--- config.mk ---
export PLATFORM = asap7
export DESIGN_NAME = counter_poller
export DESIGN_NICKNAME = d
export VERILOG_FILES = /design/src/rtl/counter_pkg.sv /design/src/rtl/counter_snapshot_rf.sv /design/src/rtl/counter_poller.sv
export SDC_FILE = /design/constraint.sdc
export NUM_CORES = 1
export LEC_CHECK = 0
export ABC_CLOCK_PERIOD_IN_PS = 230
export BUFFER_PORTS_ARGS = -buffer_cell BUFx3_ASAP7_75t_R
export CORE_ASPECT_RATIO = 2
export CORE_UTILIZATION = 59
export CORNER = BC
export CTS_CLUSTER_SIZE = 28
export DETAILED_ROUTE_END_ITERATION = 8
export PLACE_DENSITY = 0.82
export SYNTH_ARGS = -nofsm -noshare
export SYNTH_HDL_FRONTEND = slang
export SYNTH_SLANG_ARGS = --single-unit
--- constraint.sdc ---
# times in ps, capacitances in fF
create_clock -name clk -period 230 [get_ports clk]
set_input_delay 23 -clock clk [delete_from_list [all_inputs] [get_ports clk]]
set_output_delay 23 -clock clk [all_outputs]
set_load 1 [all_outputs]
--- src/rtl/counter_pkg.sv ---
// Shared definitions for the counter poller: FSM state encoding and default widths.
package counter_pkg;

    localparam int unsigned DEF_DATA_WIDTH = 8;
    localparam int unsigned DEF_NUM_CNT    = 4;
    localparam int unsigned DEF_IDX_WIDTH  = 2;
    localparam int unsigned DEF_TIMEOUT    = 16;

    localparam int unsigned STATE_W = 3;

    typedef logic [STATE_W-1:0] state_t;

    localparam state_t ST_IDLE = 3'd0;
    localparam state_t ST_REQ  = 3'd1;
    localparam state_t ST_GAP  = 3'd2;
    localparam state_t ST_DONE = 3'd3;
    localparam state_t ST_ERR  = 3'd4;

    // A sweep is in progress while requesting or in the inter-request gap.
    function automatic logic is_busy_state(input state_t s);
        return (s == ST_REQ) || (s == ST_GAP);
    endfunction

endpackage

--- src/rtl/counter_snapshot_rf.sv ---
// Snapshot register file: one entry per polled counter, sync write, async read.
module counter_snapshot_rf
    import counter_pkg::*;
#(
    parameter int unsigned DATA_WIDTH = DEF_DATA_WIDTH,
    parameter int unsigned NUM_CNT    = DEF_NUM_CNT,
    parameter int unsigned IDX_WIDTH  = DEF_IDX_WIDTH
) (
    input  logic                  clk,
    input  logic                  reset,
    input  logic                  we,
    input  logic [IDX_WIDTH-1:0]  waddr,
    input  logic [DATA_WIDTH-1:0] wdata,
    input  logic [IDX_WIDTH-1:0]  rd_sel,
    output logic [DATA_WIDTH-1:0] rd_data
);

    logic [DATA_WIDTH-1:0] mem_q [NUM_CNT];
    logic [DATA_WIDTH-1:0] mem_d [NUM_CNT];

    // Next-entry values: only the addressed entry takes the write data.
    always_comb begin
        for (int unsigned i = 0; i < NUM_CNT; i++) begin
            mem_d[i] = mem_q[i];
            if (we && (waddr == IDX_WIDTH'(i))) begin
                mem_d[i] = wdata;
            end
        end
    end

    // Entry storage, cleared on reset.
    always_ff @(posedge clk) begin
        if (reset) begin
            for (int unsigned i = 0; i < NUM_CNT; i++) begin
                mem_q[i] <= '0;
            end
        end else begin
            for (int unsigned i = 0; i < NUM_CNT; i++) begin
                mem_q[i] <= mem_d[i];
            end
        end
    end

    // Read mux; selects beyond the last entry read as zero.
    always_comb begin
        rd_data = '0;
        for (int unsigned i = 0; i < NUM_CNT; i++) begin
            if (rd_sel == IDX_WIDTH'(i)) begin
                rd_data = mem_q[i];
            end
        end
    end

endmodule

--- src/rtl/counter_poller.sv ---
// Requester side of the counter read interface: sweeps all indices, snapshots
// each answered count and keeps a running total, aborting an index on timeout.
module counter_poller
    import counter_pkg::*;
#(
    parameter int unsigned DATA_WIDTH = DEF_DATA_WIDTH,
    parameter int unsigned NUM_CNT    = DEF_NUM_CNT,
    parameter int unsigned IDX_WIDTH  = DEF_IDX_WIDTH,
    parameter int unsigned TIMEOUT    = DEF_TIMEOUT
) (
    input  logic                            clk,
    input  logic                            reset,
    input  logic                            start,
    input  logic                            valid_cont,
    input  logic [DATA_WIDTH-1:0]           data_cont,
    output logic                            req,
    output logic [IDX_WIDTH-1:0]            idx,
    output logic                            busy,
    output logic                            done,
    output logic                            timeout_err,
    input  logic [IDX_WIDTH-1:0]            rd_sel,
    output logic [DATA_WIDTH-1:0]           rd_data,
    output logic [DATA_WIDTH+IDX_WIDTH-1:0] total
);

    localparam int unsigned TOT_W = DATA_WIDTH + IDX_WIDTH;
    localparam int unsigned TMR_W = $clog2(TIMEOUT);

    localparam logic [IDX_WIDTH-1:0] LAST_IDX = IDX_WIDTH'(NUM_CNT - 1);
    localparam logic [TMR_W-1:0]     TMR_LAST = TMR_W'(TIMEOUT - 1);

    state_t               state_q, state_d;
    logic [IDX_WIDTH-1:0] idx_q, idx_d;
    logic [TOT_W-1:0]     total_q, total_d;
    logic [TMR_W-1:0]     timer_q, timer_d;
    logic                 err_q, err_d;
    logic                 req_q, busy_q, done_q;
    logic                 snap_we;

    // Next-state, datapath updates and snapshot write strobe.
    always_comb begin
        state_d = state_q;
        idx_d   = idx_q;
        total_d = total_q;
        timer_d = timer_q;
        err_d   = err_q;
        snap_we = 1'b0;

        case (state_q)
            ST_IDLE: begin
                if (start) begin
                    state_d = ST_REQ;
                    idx_d   = '0;
                    total_d = '0;
                    timer_d = '0;
                    err_d   = 1'b0;
                end
            end

            ST_REQ: begin
                if (valid_cont) begin
                    snap_we = 1'b1;
                    total_d = total_q + TOT_W'(data_cont);
                    timer_d = '0;
                    if (idx_q == LAST_IDX) begin
                        state_d = ST_DONE;
                    end else begin
                        idx_d   = idx_q + IDX_WIDTH'(1);
                        state_d = ST_GAP;
                    end
                end else if (timer_q == TMR_LAST) begin
                    // Flag the abort together with the ERR cycle's done pulse.
                    timer_d = '0;
                    err_d   = 1'b1;
                    state_d = ST_ERR;
                end else begin
                    timer_d = timer_q + TMR_W'(1);
                end
            end

            // One cycle with req low so the responder sees a fresh request.
            ST_GAP:  state_d = ST_REQ;

            ST_DONE: state_d = ST_IDLE;

            ST_ERR:  state_d = ST_IDLE;

            default: state_d = ST_IDLE;
        endcase
    end

    // State, datapath and registered handshake outputs.
    always_ff @(posedge clk) begin
        if (reset) begin
            state_q <= ST_IDLE;
            idx_q   <= '0;
            total_q <= '0;
            timer_q <= '0;
            err_q   <= 1'b0;
            req_q   <= 1'b0;
            busy_q  <= 1'b0;
            done_q  <= 1'b0;
        end else begin
            state_q <= state_d;
            idx_q   <= idx_d;
            total_q <= total_d;
            timer_q <= timer_d;
            err_q   <= err_d;
            req_q   <= (state_d == ST_REQ);
            busy_q  <= is_busy_state(state_d);
            done_q  <= (state_d == ST_DONE) || (state_d == ST_ERR);
        end
    end

    counter_snapshot_rf #(
        .DATA_WIDTH (DATA_WIDTH),
        .NUM_CNT    (NUM_CNT),
        .IDX_WIDTH  (IDX_WIDTH)
    ) u_snapshot (
        .clk     (clk),
        .reset   (reset),
        .we      (snap_we),
        .waddr   (idx_q),
        .wdata   (data_cont),
        .rd_sel  (rd_sel),
        .rd_data (rd_data)
    );

    assign req         = req_q;
    assign idx         = idx_q;
    assign busy        = busy_q;
    assign done        = done_q;
    assign timeout_err = err_q;
    assign total       = total_q;

endmodule
; After elaboration in Yosys (flattened, before gate mapping)
; Memories as Yosys holds them, arrays and structs flattened.
; Cells that the tools add are included.
[word_totals]
regBits = 23
mem_bits_rw = 32
output_inout_bits = 24
mem_count = 1
[mem_list]
columns = name, depth, width, rd, rd_clocked_by_memory_dff, write_ports, line_no
row1 = u_snapshot.mem_q, 4, 8, 4, 0, 4, counter_snapshot_rf.sv:18  ; logic [DATA_WIDTH-1:0] mem_q [NUM_CNT];
[classes]
n_addsub = 3
n_eq_ne = 18
mux = 37
bitwise = 4
reduce_logical = 14
[ops]
columns = operator, n
row1 = 2-to-1 mux 8 bit, 12
row2 = 2-to-1 mux 10 bit, 2
row3 = case mux 10 bit (2 select lines), 1
row4 = 2-to-1 mux 4 bit, 3
row5 = adder 10 x 8 -> 10 bit, 1
row6 = "inequality test 2 bit, second input constant", 5
row7 = "== test 3 x 2 -> 1 bit, second input constant", 3
row8 = 2-to-1 mux 1 bit, 9
row9 = 2-to-1 mux 3 bit, 3
row10 = case mux 3 bit (3 select lines), 1
row11 = "== test 2 bit, second input constant", 4
row12 = case mux 4 bit (2 select lines), 1
row13 = AND reduction 4 bit, 2
row14 = "== test 3 x 1 -> 1 bit, second input constant", 2
row15 = 2-to-1 mux 2 bit, 3
row16 = "adder 4 x 1 -> 4 bit, second input constant", 1
row17 = "== test 2 x 1 -> 1 bit, second input constant", 2
row18 = "== test 4 bit, second input constant", 1
row19 = logical AND 1 bit, 4
row20 = logical NOT 2 bit, 2
row21 = bitwise OR 1 bit, 4
row22 = case mux 2 bit (2 select lines), 1
row23 = "== test 3 bit, second input constant", 1
row24 = logical NOT 3 bit, 1
row25 = 6 further kinds, 7

; Longest topological paths before layout
; Gate-level depths: netlist (run 1).
[logic_depth]
depth_word = 6
ltp_mapped = 9
mapped_depth_nobuf = 9

; Hierarchy
; A second synthesis (run 1) with hierarchy kept.
[unflattened]
hier_cells = 389
hier_area_um2 = 48.099
[modules_own_cells]
columns = module, instances, cells_per_inst, area_per_inst_um2
row1 = counter_poller, 1, 197, 24.159
row2 = counter_snapshot_rf, 1, 192, 23.940

; Least setup slack after synthesis (run 1)
; Ideal clock, no wire load.
[synth_timing]
path_kind = register to register
startpoint = reg total_q[0] (netlist: total[0])
endpoint = reg total_q[9] (netlist: total[9])
arrival_time_ps = 198.7
t_required_ps = 214.9
slack_ps = 16.2
path_stages_with_launch = 10
path_buffers = 0
period_less_slack_ps = 213.8
path_cell_list = DFFHQNx1 > INVx1 > AND2x2 > FAx1 > INVx1 > MAJx2 > AO21x1 > AO32x2 > AOI21x1 > OA21x2
[synth_between]
elab_chain_cells = 3
[synth_rtl]
columns = item, line_no
row1 = start: declaration, counter_poller.sv:34  ; logic [TOT_W-1:0] total_q, total_d;
row2 = start signal: assignment, counter_poller.sv:106  ; total_q <= total_d;
row3 = adder 10 x 8 -> 10 bit, counter_poller.sv:63  ; total_d = total_q + TOT_W'(data_cont);
row4 = 2-to-1 mux 10 bit, counter_poller.sv:61  ; if (valid_cont) begin
row5 = case mux 10 bit (2 select lines), counter_poller.sv:49  ; case (state_q)
; Every way passes these cells. The select of a mux whose other input is x is not followed.
; A chain may end at the register's enable or synchronous reset.

; Worst setup path after layout (run 1)
; Same ends and word-level chain as after synthesis.

==> impl_results.md, run 1 <==
* Status: complete, no violations
* CTS sink cnt at 55
* Kind of critical path: flip-flop to flip-flop
* Count of boundary I/O pins at 38
* Crit Reg-Reg Endpoint: total[9]
* First-pass GRT wire length at between 1000 and 1500 um
* Share of Yosys cell area claimed by the top area cell type at a little under two fifths
* Hold Violations, Final at 0
* Die height at around 14 um
* Total power density per cell area at roughly 16000 nW/um^2
* Critical path startpoint category: flip-flop
* Synthesized netlist net count at 353
* Worst hold path type: primary input to flip-flop
* Routed length per placed instance at 1.66 um
* Number of vias per cell after detailed routing at 6.53
* Max_slew headroom at roughly three quarters
* Synth Warn # at 1
* Number of cells in the design after placement at 450
* Post-layout instance area at 48.5 sq um
* Source of the worst hold timing path: data_cont[4]
* Arrival time of data at the critical path endpoint at 250 ps
* Area leader, netlist: DFFHQNx1_ASAP7_75t_R
* Average instance area after synthesis at 0.126 sq um
* Fmax at 4760 MHz
* Maximum count of clock buffers along a single path at 2
* Hold path depth at 2
* Reg2Reg Depth at 9
* Critical path capture point type: flip-flop
* CTS hold repair buffers at 2
* Final clock skew at 3.32 ps
* Fraction of registers with async set or reset after synthesis at 0%
* Most used standard cells in the synthesized netlist: DFFHQNx1_ASAP7_75t_R, NAND2x1_ASAP7_75t_R, OA211x2_ASAP7_75t_R, INVx1_ASAP7_75t_R, AO21x1_ASAP7_75t_R
* Area Overhead vs Synth at 13.9%
* Number of setup violations in the final report at 0
* Cell count after synthesis at 338
* Tot Pwr at 0.761 mW
* Leak at 31.6 nW
* Die Footprint at 112 sq um
* Antenna Diode Count at 0
* Final worst slack at about 20 ps
* Share of final-layout standard cells stronger than drive strength 1 at 39.4%
* TNS Setup at 0 ps
* Detailed Route Iter0 Violations at 47
* Row count at 44
* Skew-Pair Late Insertion Delay at around 46 ps
* Post-CTS Resized at 0
* Total half-perimeter wirelength after legalization and detailed placement at 568 um
* Worst Path Max Fanout at 3
* Final cycle utilization of the critical path at 91.3%
* Yosys reg bits at 55
* RePlAce Congestion at 0.518
* Actual slew at the worst max-slew pin at around 75 ps
* Total detailed-routing wirelength at 767 um
* Netlist Area Pre-Place at 42.6 sq um
* Number of library cell types mapped by synthesis at 33
* Most area-consuming cells after synthesis: DFFHQNx1_ASAP7_75t_R, OA211x2_ASAP7_75t_R, NAND2x1_ASAP7_75t_R
* Count of nets after finishing at 387
* Cell at the root of the clock tree: BUFx4_ASAP7_75t_R
* Combined global-route utilization of all metal layers at 8.73%
* Final Slew Violations at 0
* Vias in the first global route at 2895
* Antenna violation net count after detailed routing at 0
* Most instantiated library cell after synthesis: DFFHQNx1_ASAP7_75t_R
* Num CTS Buffers at 5
* Initial Utilization at 60.4%
* Core outline area at 70.6 sq um
* Die outline width at roughly 8.0 um
* First-pass iteration count of the detailed router at 3
* Worst VDD drop at between 0.003 and 0.004 V
* Worst hold endpoint: u_snapshot.mem_q[1][4]
* Worst r2r src: total[0]
* Remaining DRCs at 0
* Final core utilization at 68.7%
* Worst EP required at 270 ps
* Register-to-register path setup slack at 20 ps
* Clock tree from TritonCTS: done
* Register area share after synthesis at 37.6%
* Max cap viols at 0
* Top_reg_cell synth: DFFHQNx1_ASAP7_75t_R
* Clock Pin Slew Worst Setup and Hold Paths at 25 ps
* Number of buffers inserted to repair setup after CTS at 0
* Routed via count at 3010
* Pin count of the biggest net entering global routing at 34
* Clock period minus worst slack at 210 ps
* RSZ-0062 raised after global routing: no
* Minimum setup slack after placement at 16.7 ps
* Non-Filler Instances at 461
* H-tree level count at 2
* Aggregate global routing overflow at 0
* Number of buffer cells added on primary ports at 37
* Min Hold Slack at 0.740 ps
* Post-placement cell area at about 47 sq um
per-layer routing:
layer	vias to the layer above	routed length (um)	track usage [%]
M7	-	0	0
M6	0	0	0
M5	0	22	3.05
M4	24	60	2.35
M3	157	396	18.8
M2	1616	288	18.0
M1	1213	-	-
worst max-delay path: stages (launching register included):
cell and delay (ps):
DFFHQNx1_ASAP7_75t_R 46, INVx1_ASAP7_75t_R 10, AND2x2_ASAP7_75t_R 17, FAx1_ASAP7_75t_R 21, INVx1_ASAP7_75t_R 12, MAJx2_ASAP7_75t_R 23
AO21x1_ASAP7_75t_R 18, AO32x2_ASAP7_75t_R 31, AOI21x1_ASAP7_75t_R 10, OA21x2_ASAP7_75t_R 17
state kept, by name, summed over array words and instances, names as in the netlist:
register / count
req: 1
state_q: 3
total: 10
busy: 1
idx: 2
timer_q: 4
u_snapshot.mem_q: 32
timeout_err: 1
done: 1
cells in the final DEF, fill, tap and decap left out, drive strengths merged, types with 6 or more instances in the layout:
cell type	n
DFFHQN	55
BUF	53
NAND2	49
INV	46
OA211	45
AO21	27
NOR2	15
OA21	13
OR3	9
AND2	8
XNOR2	8
AND3	7
AOI21	6
worst max-delay path by stage:
stage                         from       end  slack [ps]  depth (start not counted)
after global routing      total[0]  total[9]          14                          9
after floorplan           total[0]  total[9]          16                          9
after global placement    total[0]  total[9]          17                          9
final                     total[0]  total[9]          20                          9
after CTS                 total[0]  total[9]          21                          9
after detailed placement  total[0]  total[9]          17                          9
report_power, final:
part	switching, mW	internal (mW)	total, mW
sequential	0.0152	0.382	0.397
clock	0.121	0.0650	0.186
combinational	0.0845	0.0931	0.178
logic make-up after synthesis:
group	after synthesis	share of synthesized area (%)
XOR/XNOR	10	3.80
AND/OR/NAND/NOR	96	20.0
adder cells (fa/ha/maj)	5	1.71
AO/OA/AOI/OAI	107	28.0
flip-flops	55	37.6
buffers and inverters	65	8.83
area by class of cell:
type | instances | area, sq um
repair buffers | 47 | 4.13
inverters | 45 | 2.00
multi-input cells | 218 | 22.8
fillers | 402 | 22.1
well taps | 88 | 2.57
clock inverters | 2 | 0.394
flip-flops and latches | 55 | 16.0
clock buffers | 6 | 0.583
Note: power is estimated with default switching activity, not from simulation.
==> run 2, diff against run 1 <==
- ABC_CLOCK_PERIOD_IN_PS: 230 -> 223
- clock period: 230 -> 223 ps (I/O delays scaled with it)
==> run 2 against run 1 <==
  * The run now ends with negative hold slack unresolved
  * Critical endpoint unchanged
  * Die area is the same
  * Highest routed layer unchanged
  * Non-clock buffer count rose by 4
  * Core utilization grew 0.41 points
  * Sequential power rose by 3%
  * Largest cell class unchanged
  * Flip-flop and latch count is the same
==> impl_results.md, run 2 (synthesis results as in run 1) <==
* Number of vias per cell after detailed routing at 6.62 (+1.4%)
* TNS Setup at 0 ps (unchanged)
* Remaining DRCs at 0 (unchanged)
* Count of boundary I/O pins at 38 (unchanged)
* Post-CTS Resized at 0 (unchanged)
* Actual slew at the worst max-slew pin at 76.6 ps (+2.07 ps)
* Final Slew Violations at 0 (unchanged)
* Violations in the final reports: negative hold slack
* Num CTS Buffers at 5 (unchanged)
* Min Hold Slack at -0.343 ps (-1.08 ps)
* Cell internal pwr at 0.583 mW (+8.0%)
* Detail Route M4 WL at 74 um (+23%)
* Critical path capture point type: flip-flop
* Antenna Diode Count at 0 (unchanged)
* H-tree level count at 2 (unchanged)
* Max_slew headroom at 76.1% (-0.65 points)
* Worst hold path type: primary input to flip-flop
* Number of cells in the design after placement at 454 (+0.89%)
* Leak at 32.1 nW (+1.7%)
* Combined global-route utilization of all metal layers at 9.03% (+0.30 points)
* Clock Pin Slew Worst Setup and Hold Paths at 25 ps (about the same)
* Antenna violation net count after detailed routing at 0 (unchanged)
* Routed via count at 3078 (+2.3%)
* Count of nets after finishing at 391 (+1.0%)
* Fill cells at 382 (-5.0%)
* Clock tree from TritonCTS: done
* Skew-Pair Late Insertion Delay at 46 ps (about the same)
* Routed length per placed instance at 1.70 um (+2.2%)
* RePlAce Congestion at 0.519 (+0.17%)
* Final worst slack at 15.2 ps (-4.83 ps)
* Clock period minus worst slack at 208 ps (-2.17 ps)
* RSZ-0062 raised after global routing: no
* Row count at 44 (unchanged)
* Total half-perimeter wirelength after legalization and detailed placement at 579 um (+2.1%)
* First-pass GRT wire length at 1310 um (+2.5%)
* Final clock skew at 2.85 ps (-0.464 ps)
* M3 Wirelength at 404 um (+2.0%)
* Part of the total power dissipated in sequential elements at 50.4% (-1.8 points)
* Final cycle utilization of the critical path at 93.2% (+1.9 points)
* Minimum setup slack after placement at 13.6 ps (-3.05 ps)
* Detailed Route Iter0 Violations at 57 (+21%)
* Initial Utilization at 60.4% (unchanged)
* Fmax at 4810 MHz (+1.0%)
* Share of final-layout standard cells stronger than drive strength 1 at 40.1% (+0.64 points)
* Most frequent cells in the layout: DFFHQNx1_ASAP7_75t_R, NAND2x1_ASAP7_75t_R, BUFx3_ASAP7_75t_R
* Net switching component of the power at 0.231 mW (+4.6%)
* Status: finished, violations left
* Total detailed-routing wirelength at 791 um (+3.1%)
* Worst VDD drop at 0.00367 V (-8.0%)
* Total power density per cell area at 16700 nW/um^2 (+6.4%)
* Die height at 14.0 um (unchanged)
* Worst Path Max Fanout at 3 (unchanged)
* Area Overhead vs Synth at 14.5%
* Worst EP required at 261 ps (-8 ps)
* Number of setup violations in the final report at 0 (unchanged)
* Switching share of power at 28.4% (-0.64 points)
* Die outline width at 8.01 um (unchanged)
* Routed length on M2 at 289 um (+0.35%)
* Largest register FFs at 32 (unchanged)
* Non-Filler Instances at 465 (+0.87%)
* Vias in the first global route at 2931 (+1.2%)
* First-pass iteration count of the detailed router at 4 (+1)
* Post-placement cell area at 47.7 sq um (+0.74%)
* Hold Violations, Final at 2 (+2)
* Core outline area at 70.6 sq um (unchanged)
* Pin count of the biggest net entering global routing at 34 (unchanged)
* Post-layout instance area at 48.8 sq um (+0.60%)
* Reg with most FFs: u_snapshot.mem_q
* Share of power burned in the clock network at 26.7% (+2.2 points)
* Number of buffer cells added on primary ports at 37 (unchanged)
* Critical path startpoint category: flip-flop
* Kind of critical path: flip-flop to flip-flop
* Die Footprint at 112 sq um (unchanged)
* Arrival time of data at the critical path endpoint at 246 ps (-3 ps)
* Max cap viols at 0 (unchanged)
* Commonest non-fill, non-tap cell in the layout: DFFHQNx1_ASAP7_75t_R
* Cell at the root of the clock tree: BUFx4_ASAP7_75t_R
* Aggregate global routing overflow at 0 (unchanged)
* Maximum count of clock buffers along a single path at 2 (unchanged)
* Combinational power share at 22.9% (-0.5 points)
* CTS sink cnt at 55 (unchanged)
==> run 2: path summary, 6_finish.rpt <==
path	startpoint	end	slack, ps	depth (start not counted)
hold / removal	data_cont[5]	u_snapshot.mem_q[2][5]	-0.3	2
setup / recovery	total[0]	total[9]	15	9
hold reg to reg	total[4]	total[4]	41	1
setup reg to reg	total[0]	total[9]	15	9
==> run 2: routing by layer <==
metal  track usage [%]  up-vias  part of all wire [%]
M4                2.31       23                   9.4
M2                19.4     1659                    37
M6                   0        0                     0
M3                19.0      175                    51
M1                   -     1221                     -
M7                   0        -                     0
M5                3.05        0                   2.9
==> run 2: timing repair <==
item | 4_1_cts | 5_1_grt
hold buffers | 3 | 0
setup endpoints to repair | 0 | 0
setup buffers | 0 | 0
endpoints found under the hold margin | 14 | 0
==> run 2: final cells by class <==
type | count | area (sq um) | area share (%)
timing repair buffer | 51 | 4.48 | 9.17
clock inverter | 2 | 0.175 | 0.359
multi-input combinational | 218 | 22.8 | 46.7
inverter | 45 | 2.00 | 4.09
tap | 88 | 2.57 | 5.26
sequential | 55 | 16.0 | 32.9
clock buffer | 6 | 0.744 | 1.52
==> run 2: worst max-delay path, cell delays in order (launching register included) <==
cell	delay [ps]
DFFHQNx1_ASAP7_75t_R	42
INVx1_ASAP7_75t_R	10
AND2x2_ASAP7_75t_R	17
FAx1_ASAP7_75t_R	21
INVx1_ASAP7_75t_R	11
MAJx2_ASAP7_75t_R	23
AO21x1_ASAP7_75t_R	18
AO32x2_ASAP7_75t_R	31
AOI21x1_ASAP7_75t_R	10
OA21x2_ASAP7_75t_R	17
==> run 2: per-stage QoR <==
| stage | power, mW | utilization, % |
|---|---|---|
| after detailed placement | 0.609 | 67.5 |
| after global routing | 0.834 | 69.2 |
| after CTS | 0.815 | 69.2 |
| final | 0.814 | 69.2 |
| after global placement | 0.607 | 67.5 |
| after floorplan | 0.567 | - |
==> run 2: power by group through the flow <==
stage / Clock [mW] / Sequential, mW / Combinational [mW]
floorplan: 0 / 0.424 / 0.143
global placement: 0 / 0.425 / 0.183
detailed placement: 0 / 0.425 / 0.184
CTS: 0.219 / 0.410 / 0.186
global route: 0.228 / 0.411 / 0.194
finish: 0.218 / 0.410 / 0.187
==> run 3, diff against run 2 <==
- CELL_PAD_IN_SITES_DETAIL_PLACEMENT: not set -> 0
- CELL_PAD_IN_SITES_GLOBAL_PLACEMENT: not set -> 2
- CORE_UTILIZATION: 59 -> 38
- PLACE_DENSITY: 0.82 -> not set
- PLACE_DENSITY_LB_ADDON: not set -> 0.1
==> run 3 against run 2 <==
  * Worst hold slack improved by 4.7 ps
  * Largest power group unchanged
  * Worst setup slack got worse by 0.11 ps
  * Largest cell class unchanged
  * The flow now finishes without violations
  * Critical path depth did not move
  * Cell count rose by 5.8%
  * Sequential power barely moved
  * Design area rose by 2.5%
  * Combinational power rose by 2%
  * Count of clock-buffer cells in the layout rose by 1
  * Critical endpoint unchanged
  * Wire length rose by 13%
  * Flip-flop and latch count did not move
  * Register-to-register slack barely moved
  * Via count barely moved
==> impl_results.md, run 3 (synthesis results as in run 1) <==
* Fmax at 4810 MHz (about the same)
* Crit path buffers/inverters at 2 (unchanged)
* Critical path capture point type: flip-flop
* Initial Utilization at 38.5% (-22 points)
* RePlAce Congestion at 0.507 (-2.2%)
* Maximum count of clock buffers along a single path at 2 (unchanged)
* Row count at 55 (+25%)
* Post-CTS Resized at 0 (unchanged)
* Routed via count at 3075 (-0.097%)
* Core outline area at 111 sq um (+57%)
* M2 capacity usage during global routing at 13.4% (-6.0 points)
* Die Footprint at 161 sq um (+43%)
* First-pass GRT wire length at 1420 um (+8.6%)
* TNS Setup at 0 ps (unchanged)
* Leak at 32.6 nW (+1.5%)
* Ordered list of cells on the worst path: INVx1 -> AND2x2 -> FAx1 -> INVx1 -> MAJx2 -> AO21x1 -> AO32x2 -> AOI21x1 -> OA21x2
* Total power density per cell area at 17000 nW/um^2 (+1.8%)
* Non-Filler Instances at 492 (+5.8%)
* Kind of critical path: flip-flop to flip-flop
* H-tree level count at 2 (unchanged)
* Number of vias per cell after detailed routing at 6.25 (-5.6%)
* Final clock skew at 3.89 ps (+1.04 ps)
* Slowest stage cell on the critical path: DFFHQNx1_ASAP7_75t_R
* Antenna Diode Count at 0 (unchanged)
* Routed length per placed instance at 1.82 um (+6.8%)
* Clock Pin Slew Worst Setup and Hold Paths at 23 ps (-2 ps)
* Delay of the slowest cell on the worst path at 42 ps (about the same)
* First-pass iteration count of the detailed router at 4 (unchanged)
* Vias in the first global route at 2863 (-2.3%)
* Number of setup violations in the final report at 0 (unchanged)
* Critical path's top delay family: compound AO/OA/AOI/OAI gates
* Final worst slack at 15.1 ps (-0.113 ps)
* Worst VDD drop at 0.00506 V (+38%)
* CTS sink cnt at 55 (unchanged)
* Detailed Route Iter0 Violations at 53 (-7.0%)
* Max_slew headroom at 78.1% (+2.0 points)
* Combined global-route utilization of all metal layers at 7.11% (-1.9 points)
* Commonest non-fill, non-tap cell in the layout: DFFHQNx1_ASAP7_75t_R
* Skew-Pair Late Insertion Delay at 46 ps (about the same)
* Final cycle utilization of the critical path at 93.2% (about the same)
* Worst hold path type: primary input to flip-flop
* Number of buffer cells added on primary ports at 37 (unchanged)
* Cell at the root of the clock tree: BUFx4_ASAP7_75t_R
* Max cap viols at 0 (unchanged)
* Final Slew Violations at 0 (unchanged)
* Actual slew at the worst max-slew pin at 70.1 ps (-6.51 ps)
* Antenna violation net count after detailed routing at 0 (unchanged)
* Pin count of the biggest net entering global routing at 33 (-2.9%)
* Most frequent cells in the layout: DFFHQNx1_ASAP7_75t_R, NAND2x1_ASAP7_75t_R, BUFx3_ASAP7_75t_R
* Worst EP required at 261 ps (about the same)
* Largest register FFs at 32 (unchanged)
* Minimum setup slack after placement at 12.3 ps (-1.29 ps)
* Global Route M4 Usage at 1.68% (-0.64 points)
* Hold Violations, Final at 0 (-2)
* Reg with most FFs: u_snapshot.mem_q
* Aggregate global routing overflow at 0 (unchanged)
* Global routing usage on M3 at 16.8% (-2.2 points)
* Clock tree from TritonCTS: done
* RSZ-0062 raised after global routing: no
* Remaining DRCs at 0 (unchanged)
* Number of cells in the design after placement at 478 (+5.3%)
* Worst Path Max Fanout at 3 (unchanged)
* Num CTS Buffers at 5 (unchanged)
* Critical path's most frequent cell: INVx1_ASAP7_75t_R
* Die height at 17.0 um (+21%)
* Grt peak-use layer: M3
* Count of boundary I/O pins at 38 (unchanged)
* Share of final-layout standard cells stronger than drive strength 1 at 40.8% (+0.78 points)
* Final core utilization at 45.2% (-24 points)
* Critical path startpoint category: flip-flop
* Status: complete, no violations
* Total half-perimeter wirelength after legalization and detailed placement at 679 um (+17%)
* Area Overhead vs Synth at 17.4%
* Clock period minus worst slack at 208 ps (+0.113 ps)
* Arrival time of data at the critical path endpoint at 246 ps (about the same)
* Total detailed-routing wirelength at 894 um (+13%)
* Die outline width at 9.49 um (+18%)
* Count of nets after finishing at 396 (+1.3%)
run 3: layout make-up:
type	instances	area (sq um)
Fill cell	630	60.7
Multi-Input combinational cell	218	22.8
Sequential cell	55	16.0
Timing Repair Buffer	56	4.87
Tap cell	110	3.21
Inverter	45	2.00
Clock buffer	7	0.977
Clock inverter	1	0.117
run 3: timing repair:
action / in CTS / in global routing
setup buffers: 0 / 0
hold buffers: 4 / 2
endpoints found under the setup margin: 0 / 0
hold endpoints to repair: 15 / 4
run 3: final timing paths:
check,startpoint,end,slack [ps],cells past startpoint
setup / recovery,total[0],total[9],15,9
hold / removal,data_cont[1],u_snapshot.mem_q[3][1],4,2
setup reg to reg,total[0],total[9],15,9
hold reg to reg,total[4],total[4],41,1
run 3: through the flow:
step                      total power, mW  cell area, sq um  hold slack, ps
after floorplan                     0.567              42.6            26.9
after global placement              0.614              48.5            40.0
after detailed placement            0.614              48.5            40.3
after CTS                           0.853              49.9           0.305
after global routing                0.874              50.0            2.74
final                               0.849              50.0            4.36
run 3: where the power goes:
group	leakage [nW]	internal [mW]	switching [mW]	total, mW
registers	9.03	0.394	0.0158	0.410
logic	22.6	0.0996	0.0910	0.191
clock network	0.935	0.119	0.129	0.249
run 3: worst register-to-register path, stage by stage, from the launching register on:
cell                  delay (ps)
DFFHQNx1_ASAP7_75t_R          42
INVx1_ASAP7_75t_R              9
AND2x2_ASAP7_75t_R            16
FAx1_ASAP7_75t_R              21
INVx1_ASAP7_75t_R             11
MAJx2_ASAP7_75t_R             23
AO21x1_ASAP7_75t_R            19
AO32x2_ASAP7_75t_R            31
AOI21x1_ASAP7_75t_R           11
OA21x2_ASAP7_75t_R            17
run 3: layer usage:
metal  vias to the layer above  wire length, um
M1                        1231                -
M2                        1704              313
M3                         117              512
M4                          23               44
M5                           0               23
M6                           0                0
M7                           -                0
